`src/rtl/hazard_scoreboard.sv`:
```
// Issue-stage hazard scoreboard: load-use, long-op RAW/WAW, structural and drain stalls.
// Optional SCOREBOARD_DONE_BYPASS_EN: a completing register is not busy for RAW/WAW checks.
module hazard_scoreboard #(
  parameter int unsigned MAX_OUT = 4,
  parameter int unsigned CNT_W   = 3
) (
  input  logic             clk_i,
  input  logic             rst_ni,
  input  logic             id_valid_i,
  input  logic [4:0]       id_rs1_addr_i,
  input  logic [4:0]       id_rs2_addr_i,
  input  logic [4:0]       id_rs3_addr_i,
  input  logic             id_rs1_fp_i,
  input  logic             id_rs2_fp_i,
  input  logic             id_rs3_fp_i,
  input  logic [2:0]       id_rs_use_i,
  input  logic [4:0]       id_rd_addr_i,
  input  logic             id_rd_wren_I_i,
  input  logic             id_rd_wren_F_i,
  input  logic             id_long_i,
  input  logic             id_drain_i,
  input  logic             ex_is_load_i,
  input  logic [4:0]       ex_rd_addr_i,
  input  logic             ex_rd_wren_I_i,
  input  logic             ex_rd_wren_F_i,
  input  logic             lu_ready_i,
  input  logic             lu_done_i,
  input  logic [4:0]       lu_rd_addr_i,
  input  logic             lu_rd_fp_i,
  output logic             stall_o,
  output logic             bubble_o,
  output logic             lu_issue_o,
  output logic [31:0]      busy_I_o,
  output logic [31:0]      busy_F_o,
  output logic [CNT_W-1:0] pending_o,
  output logic             err_o
);

  localparam logic [CNT_W-1:0] MaxCnt = CNT_W'(MAX_OUT);
  localparam logic [CNT_W-1:0] OneCnt = CNT_W'(1);

  logic [31:0]      busy_i_q, busy_i_d, busy_f_q, busy_f_d;
  logic [CNT_W-1:0] pending_q, pending_d;
  logic             err_q, err_d;

  logic [31:0] done_i_mask, done_f_mask, set_i_mask, set_f_mask;
  logic [31:0] chk_i, chk_f;
  logic [4:0]  rs_addr [3];
  logic [2:0]  rs_fp;
  logic        raw, waw, load_use, structural, drain;
  logic        stray, underflow;

  always_comb begin
    done_i_mask = '0;
    done_f_mask = '0;
    if (lu_done_i) begin
      if (lu_rd_fp_i)                done_f_mask[lu_rd_addr_i] = 1'b1;
      else if (lu_rd_addr_i != 5'd0) done_i_mask[lu_rd_addr_i] = 1'b1;
    end
  end

  // Bit 0 of the integer vector is never set; masking it keeps x0 from ever matching.
`ifdef SCOREBOARD_DONE_BYPASS_EN
  assign chk_i = busy_i_q & ~done_i_mask & ~32'h1;
  assign chk_f = busy_f_q & ~done_f_mask;
`else
  assign chk_i = busy_i_q & ~32'h1;
  assign chk_f = busy_f_q;
`endif

  assign rs_addr[0] = id_rs1_addr_i;
  assign rs_addr[1] = id_rs2_addr_i;
  assign rs_addr[2] = id_rs3_addr_i;
  assign rs_fp      = {id_rs3_fp_i, id_rs2_fp_i, id_rs1_fp_i};

  always_comb begin
    raw      = 1'b0;
    load_use = 1'b0;
    for (int k = 0; k < 3; k++) begin
      if (id_rs_use_i[k]) begin
        if (rs_fp[k]) begin
          raw = raw | chk_f[rs_addr[k]];
          if (ex_is_load_i && ex_rd_wren_F_i && (rs_addr[k] == ex_rd_addr_i)) load_use = 1'b1;
        end else begin
          raw = raw | chk_i[rs_addr[k]];
          if (ex_is_load_i && ex_rd_wren_I_i && (ex_rd_addr_i != 5'd0) &&
              (rs_addr[k] == ex_rd_addr_i)) load_use = 1'b1;
        end
      end
    end
  end

  assign waw        = (id_rd_wren_I_i & chk_i[id_rd_addr_i]) |
                      (id_rd_wren_F_i & chk_f[id_rd_addr_i]);
  assign structural = id_long_i & (~lu_ready_i | (pending_q == MaxCnt));
  assign drain      = id_drain_i & (pending_q != '0);

  assign stall_o    = id_valid_i & (raw | waw | load_use | structural | drain);
  assign bubble_o   = stall_o & id_valid_i;
  assign lu_issue_o = id_valid_i & id_long_i & ~stall_o;

  always_comb begin
    set_i_mask = '0;
    set_f_mask = '0;
    if (lu_issue_o) begin
      if (id_rd_wren_I_i && (id_rd_addr_i != 5'd0)) set_i_mask[id_rd_addr_i] = 1'b1;
      if (id_rd_wren_F_i)                           set_f_mask[id_rd_addr_i] = 1'b1;
    end
  end

  // Clear before set so a same-cycle set of the completing register wins.
  assign busy_i_d = (busy_i_q & ~done_i_mask) | set_i_mask;
  assign busy_f_d = (busy_f_q & ~done_f_mask) | set_f_mask;

  assign stray = lu_done_i & ~(lu_rd_fp_i ? busy_f_q[lu_rd_addr_i] : busy_i_q[lu_rd_addr_i]);

  always_comb begin
    pending_d = pending_q;
    underflow = 1'b0;
    unique case ({lu_issue_o, lu_done_i})
      2'b10: pending_d = pending_q + OneCnt;
      2'b01: begin
        if (pending_q == '0) underflow = 1'b1;
        else                 pending_d = pending_q - OneCnt;
      end
      default: pending_d = pending_q;
    endcase
  end

  assign err_d = err_q | stray | underflow;

  always_ff @(posedge clk_i or negedge rst_ni) begin
    if (!rst_ni) begin
      busy_i_q  <= '0;
      busy_f_q  <= '0;
      pending_q <= '0;
      err_q     <= 1'b0;
    end else begin
      busy_i_q  <= busy_i_d;
      busy_f_q  <= busy_f_d;
      pending_q <= pending_d;
      err_q     <= err_d;
    end
  end

  assign busy_I_o  = busy_i_q;
  assign busy_F_o  = busy_f_q;
  assign pending_o = pending_q;
  assign err_o     = err_q;

endmodule

```
`config.mk`:
```
export PLATFORM = ihp-sg13g2
export DESIGN_NAME = hazard_scoreboard
export DESIGN_NICKNAME = d
export VERILOG_FILES = /design/src/rtl/hazard_scoreboard.sv
export SDC_FILE = /design/constraint.sdc
export NUM_CORES = 1
export LEC_CHECK = 0
export BUFFER_PORTS_ARGS = -buffer_cell sg13g2_buf_4
export CORE_ASPECT_RATIO = 1.2
export CORE_MARGIN = 35
export CORE_UTILIZATION = 59
export DETAILED_ROUTE_END_ITERATION = 8
export PLACE_DENSITY = 0.88
export SYNTH_ARGS = -nofsm -noshare
export SYNTH_HDL_FRONTEND = slang
export SYNTH_SLANG_ARGS = --single-unit
```
`constraint.sdc`:
```
create_clock -name clk_i -period 2.05 [get_ports clk_i]
set_input_delay 0.205 -clock clk_i [delete_from_list [all_inputs] [get_ports clk_i]]
set_output_delay 0.205 -clock clk_i [all_outputs]
set_load 0.02 [all_outputs]
```
==> flow_summary.toml, run 1 <==
[critical_path]
startpoint_type = "input pin"
critical_path.cell_chain = "buf_4 > buf_1 > mux2_1 > a221oi_1 > a22oi_1 > o21ai_1 > nand4_1 > buf_2 > nor2_2 > buf_8 > nand4_1 > buf_4 > o21ai_1"
required_ns = 2.17
crit_slowest_cell = "a221oi_1"
timing.critical_path.from = "id_rd_addr_i[1]"
cp_num_buf_inv = 5
r2r_cells = 12
r2r-start = "busy_I_o[16]$_DFF_PN0_"
critical_path.max_stage_delay_ns = 0.25
critPathTopFamily = "buffers and inverters"
crit_fanout = 8
end_kind = "flip-flop"
crit_type = "input pin to flip-flop"
r2r_slack_ns = -0.10
r2r_end = "busy_I_o[31]$_DFF_PN0_"
cp_data_arrival_time_ns = 2.28

[power_and_ir_drop]
p_sw_share_pct = 24.49
p_switching_mw = 1.170
power_density_nw_per_um2 = 336.7
leakagePower_nw = 438.0
pwr-share-seq_pct = 43.0
clkPwrFrac_pct = 35.9
pwr-share-comb_pct = 21.1
cell_internal_pwr_mw = 3.608
max-vdd-ir-drop_mv = 4.794

[cells_and_area]
drive_gt1_share_pct = 25.80
diodes = 0
fill_cells = 670
multi_input_area_um2 = 6984
fin_nets = 914
fin_util_pct = 75.41
area_growth_pct = 22.60
final_area_um2 = 14190
regArea_um2 = 3360

[placement]
portBuffers = 118
dp_slack_ns = -0.02717
hpwlAfterDp_um = 28010
placed_cell_area_um2 = 12780
gp_congestion = 0.5536

[run]
maxCapViolCount = 0

[drt]
via_count = 7791
dr.pass1.iters = 5
drtAntennaViolNets = 0
routedWlPerCell_um = 48.21
routed_wl_um = 42230
drt_iter0_drc = 1059
drc = 0
avgViaCountPerCell = 8.894

[floorplanning]
tap_cells = 0
core_um2 = 18820
die_h_um = 223.5
chipWidth_um = 197.9
die_area_um2 = 44220
row_count = 39
start_util_pct = 61.51
ios = 120

[clocking]
tritoncts = "done"
ctsHoldBuffers = 0
clk_latency_ns = 0.30
clkTransAtPathRegs_ns = 0.03
clock-root-buffer = "buf_8"
clock_path_buffers = 2
clock_sinks = 67
htreeDepth = 4
cts_buffers = 17

[worst_hold_path]
hold_path_class = "input pin to async pin"

[timing]
period_share_pct = 105.0
final.setup.worst_slack_ns = -0.1025
fin_setup_tns_ns = -2.410
tightest_slew_ns = 0.5389
drv_slew = 0
slew_headroom_pct = 78.51
skew_ns = 0.006261
post-route-min-period_ns = 2.152
setup_viol = 61
fin_hold_ws_ns = 0.1293
drv_fanout = 1
rsz0062_at_grt = "true"
fmax_mhz = 464.6
hold_viol_final = 0

[grt]
grt_max_degree = 17
grt-ovfl-total = 0
grt_pass1_wl_um = 54380
antenna_found_initial = 0
grt_pass1_vias = 6576
groute.usage.overall_pct = 10.91

[outcome]
status = "finished, violations left"
violations = "fanout limit, setup timing"

[synth]
syn_avg_cell_area_um2 = 15.99
ys_seq_area_share_pct = 28.35
ys_types = 36
synth_area_um2 = 11580
syn_inst = 724
ys_seq_elements = 67
synth_ff_type = "dfrbpq_1"
synth_nets = 773
synth_warnings = 1
layout make-up:
class / instances / area share (%)
Multi-Input combinational cell: 509 / 49.20
Sequential cell: 67 / 23.67
Timing Repair Buffer: 256 / 20.78
Clock buffer: 17 / 5.279
Inverter: 13 / 0.5113
Clock inverter: 13 / 0.4985
Tie cell: 1 / 0.05113
synth_stat cells (all sizes together), types with 6 or more instances:
cell type,count,area share [%]
nand4,19,1.8
and2,8,0.63
dfrbpq,67,28
buf,134,11
nand3b,8,0.88
nand2b,19,1.5
inv,13,0.63
mux2,41,6.4
a21oi,13,1.0
nor2b,24,1.9
a221oi,10,1.3
nor4,10,1.0
mux4,59,19
nand3,29,2.3
xor2,11,1.4
nor3,18,1.4
nand2,44,2.9
nor2,18,1.2
o21ai,146,11
and4,6,0.75
or2,7,0.55
through the flow:
step	power [mW]	cells
2_1_floorplan	2.587	724
3_3_place_gp	2.899	801
3_5_place_dp	2.928	801
4_1_cts	4.631	833
5_1_grt	4.864	876
6_report	4.779	876
power by group through the flow:
stage / sequential (mW) / combinational, mW / clock, mW
after global placement: 2.04 / 0.863 / 0
final: 2.06 / 1.01 / 1.72
after CTS: 2.03 / 0.910 / 1.69
after floorplan: 1.99 / 0.593 / 0
after global routing: 2.05 / 1.05 / 1.76
after detailed placement: 2.04 / 0.887 / 0
repair_timing:
item / in CTS / in global routing
pin swaps: 3 / 14
resized for setup: 5 / 63
setup endpoints to repair: 3 / 52
setup buffers: 2 / 43
layer usage:
layer / wire, µm / global-route usage (%)
Metal5: 626 / 0.02367
Metal4: 8105 / 2.239
Metal3: 16180 / 15.61
Metal2: 17320 / 27.08
worst max-delay path by stage:
stage                             end  slack [ns]  depth (start not counted)
2_1_floorplan  busy_I_o[20]$_DFF_PN0_        0.34                         13
3_5_place_dp    busy_F_o[8]$_DFF_PN0_       -0.03                         12
3_3_place_gp   busy_I_o[10]$_DFF_PN0_        0.02                         12
5_1_grt        busy_F_o[31]$_DFF_PN0_       -0.18                         12
6_report       busy_I_o[31]$_DFF_PN0_       -0.10                         13
4_1_cts                      bubble_o        0.01                         10
registers in the layout, summed over array words and instances, names as in the netlist:
signal,count
busy_F_o,32
busy_I_o,31
err_o,1
pending_o,3
cell families after synthesis:
group	count (synthesis)	share of synthesized area, %
DFF	67	28.35
xor gates and xnor gates	15	1.881
muxes	100	25.84
other	1	0.06269
and+or+nand+nor	219	17.79
AOI/OAI and AO/OA	175	14.29
buffers and inverters	147	11.79
layout by cell type, fill, tap and decap left out, types with 24 or more instances in the layout:
master    instances
o21ai_1         146
buf_4           124
buf_1           106
mux4_1           59
dfrbpq_2         43
mux2_1           41
nand2_1          39
nand3_1          29
inv_1            25
dfrbpq_1         24
Note: power is estimated with default switching activity, not from simulation.
==> run 2, diff against run 1 <==
--- a/config.mk
+++ b/config.mk
@@ -5,12 +5,15 @@
 export SDC_FILE = /design/constraint.sdc
 export NUM_CORES = 1
 export LEC_CHECK = 0
+export ABC_AREA = 1
 export BUFFER_PORTS_ARGS = -buffer_cell sg13g2_buf_4
 export CORE_ASPECT_RATIO = 1.2
 export CORE_MARGIN = 35
-export CORE_UTILIZATION = 59
+export CORE_UTILIZATION = 60
 export DETAILED_ROUTE_END_ITERATION = 8
 export PLACE_DENSITY = 0.88
+export SETUP_SLACK_MARGIN = 0.02
+export SLEW_MARGIN = 30
 export SYNTH_ARGS = -nofsm -noshare
 export SYNTH_HDL_FRONTEND = slang
 export SYNTH_SLANG_ARGS = --single-unit
==> run 2 against run 1 <==
The run still ends with fanout limit, setup timing unresolved; clock power hardly changed; first-iteration DRC count is 7.2% higher; synthesized cell count is 59% higher; hold slack worse by 0.0082 ns; setup slack better by 0.075 ns.
==> flow_summary.toml, run 2 <==
[drt]
routedWlPerCell_um = 31.70
metal2_length_um = 18340
avgViaCountPerCell = 7.111
routed_wl_um = 43300
drt_iter0_drc = 1135
drc = 0
wl_metal4_um = 6591
dr_wl_metal3_um = 18050
dr.pass1.iters = 5
via_count = 9713
drtAntennaViolNets = 0

[synth]
syn_avg_cell_area_um2 = 11.03
synth_area_um2 = 12730
synth_ff_type = "dfrbpq_1"
syn_inst = 1154
synth_nets = 1203
synth_most_common_cell = "nand2_1"
synth_warnings = 1
synthTopCellsByArea = "dfrbpq_1, nand2_1, nand3_1, o21ai_1, a22oi_1"
synthTopCellsByCount = "nand2_1, nand3_1, o21ai_1, inv_1, dfrbpq_1"
synth_area_leader_cell = "dfrbpq_1"
ys_seq_area_share_pct = 25.79
ys_seq_elements = 67
ys_types = 31
synth_top_area_share_pct = 25.79

[floorplanning]
tap_cells = 0
start_util_pct = 61.98
die_area_um2 = 46590
ios = 120
core_um2 = 20530
die_h_um = 229.5
row_count = 41
chipWidth_um = 203.0

[cells_and_area]
mostFrequentLayoutCells = "nand2_1, nand3_1, buf_1"
final_cells = 1366
area_growth_pct = 21.88
layout_commonest_cell = "nand2_1"
drive_gt1_share_pct = 19.11
diodes = 0
fill_cells = 981
fin_util_pct = 75.55
fin_nets = 1404
final_area_um2 = 15510
largest_register_ffs = 32

[critical_path]
required_ns = 2.21
end_kind = "flip-flop"
startpoint_type = "flip-flop"
crit_fanout = 8
critical_path.cell_chain = "inv_2 > nor2_1 > a21oi_1 > nand2_1 > nand2_1 > nand2_1 > nor2_2 > nand2_2 > nand2_2 > nand2_2 > nor2_2 > nor2b_2 > nand3_1 > buf_1 > buf_1 > buf_1 > buf_4 > buf_8 > buf_1 > o21ai_1"
cp_data_arrival_time_ns = 2.24
crit_type = "flip-flop to flip-flop"
r2r_slack_ns = -0.03
cpMostUsedCell = "buf_1"
critical_path.max_stage_delay_ns = 0.22
crit_slowest_cell = "dfrbpq_2"

[power_and_ir_drop]
power_density_nw_per_um2 = 304.1
leakagePower_nw = 421.6
pwr-share-seq_pct = 43.3
clkPwrFrac_pct = 35.9
p_switching_mw = 1.227
max-vdd-ir-drop_mv = 9.775
p_sw_share_pct = 26.01
power_mw = 4.718
cell_internal_pwr_mw = 3.490
pwr-share-comb_pct = 20.7

[timing]
slew_headroom_pct = 81.82
setup_viol = 2
fin_hold_ws_ns = 0.1211
rsz0062_at_grt = "true"
final.setup.worst_slack_ns = -0.02701
hold_viol_final = 0
tightest_slew_ns = 0.4559
drv_fanout = 1
fmax_mhz = 481.5
drv_slew = 0
post-route-min-period_ns = 2.077
skew_ns = 0.01187
period_share_pct = 101.3

[worst_hold_path]
hold_path_class = "input pin to flip-flop"

[grt]
grt_pass1_wl_um = 60810
grt_max_degree = 17
groute.usage.overall_pct = 11.34
antenna_found_initial = 0
grt_pass1_vias = 8457
grt-ovfl-total = 0

[clocking]
clock_sinks = 67
clkTransAtPathRegs_ns = 0.03
clock-root-buffer = "buf_8"
htreeDepth = 4
tritoncts = "done"
clk_latency_ns = 0.30
ctsHoldBuffers = 0
clock_path_buffers = 2
cts_buffers = 17

[run]
maxCapViolCount = 0

[placement]
gp_congestion = 0.5350
placed_cell_area_um2 = 14210
portBuffers = 118
hpwlAfterDp_um = 32340
dpl.cell_count = 1301

[outcome]
violations = "fanout limit, setup timing"
status = "finished, violations left"
==> run 2: cell types whose count changed in the layout (fill, tap and decap cells not counted), sizes merged, moves of 13 or more <==
cell / change
nand3: +183
nand2: +263
a21oi: +39
buf: +43
a22oi: +42
mux2: -41
inv: +87
nand4: -13
mux4: -59
nor2: +26
nand2b: -13
nor2b: -14
==> run 2: timing repair <==
| action | in CTS | in global routing |
|---|---|---|
| setup buffers | 4 | 31 |
| pin swaps | 2 | 9 |
| resized for setup | 4 | 76 |
| setup endpoints to repair | 1 | 65 |
==> run 2: area by class of cell <==
type                    count  area, µm²  area share (%)
multi-input cells         869       7512           48.43
repair buffers            299       3173           20.46
flip-flops and latches     67       3355           21.63
inverters                 100      644.1           4.153
clock buffers              17      749.3           4.831
tie cells                   1      7.258         0.04679
clock inverters            13      70.76          0.4562
==> run 2: cells by family (layout without fill, tap and decap cells) <==
logic type	count (synthesis)	in the layout	share of synthesized area (%)
AND/OR/NAND/NOR	611	611	39.20
flip-flops	67	67	25.79
other	1	1	0.05704
AO/OA/AOI/OAI	250	250	18.65
buffers and inverters	217	429	15.39
XOR/XNOR	8	8	0.9126
==> run 2: layer usage <==
layer	vias up	part of all wire, %	GRT usage, %
Metal3	997	42	17.34
Metal1	4313	-	-
Metal4	65	15	1.146
Metal5	-	0.74	0
Metal2	4338	42	28.28
==> run 2: worst paths after layout <==
path | from | cells past startpoint | end
worst max-delay path | busy_F_o[17]$_DFF_PN0_ | 20 | busy_I_o[23]$_DFF_PN0_
worst min-delay path | id_rd_wren_I_i | 3 | busy_I_o[4]$_DFF_PN0_
worst max register to register | busy_F_o[17]$_DFF_PN0_ | 20 | busy_I_o[23]$_DFF_PN0_
worst min register to register | pending_o[2]$_DFFE_PN0P_ | 1 | pending_o[2]$_DFFE_PN0P_
max in group asynchronous | rst_ni | 3 | busy_I_o[16]$_DFF_PN0_
min in group asynchronous | rst_ni | 1 | busy_F_o[0]$_DFF_PN0_
==> run 2: power groups by stage <==
stage	combinational, mW	sequential [mW]	clock, mW
after floorplan	0.531	2.03	0
after global placement	0.892	2.04	0
after detailed placement	0.904	2.04	0
after CTS	0.917	2.02	1.69
after global routing	1.06	2.05	1.77
final	0.978	2.04	1.70
==> run 2: critical path: cells and delay by family, from the launching register on <==
kind	cells	cell delay, ns
flip-flops	1	0.22
buffers and inverters	7	0.61
AO/OA/AOI/OAI	2	0.23
AND/OR/NAND/NOR	11	0.86
==> run 2: through the flow <==
| step | TNS [ns] | worst slack (ns) |
|---|---|---|
| floorplan | 0 | 0.4486 |
| CTS | 0 | 0.02360 |
| detailed placement | 0 | 0.01172 |
| finish | -0.02802 | -0.02701 |
| global placement | 0 | 0.07707 |
| global route | -1.929 | -0.1121 |
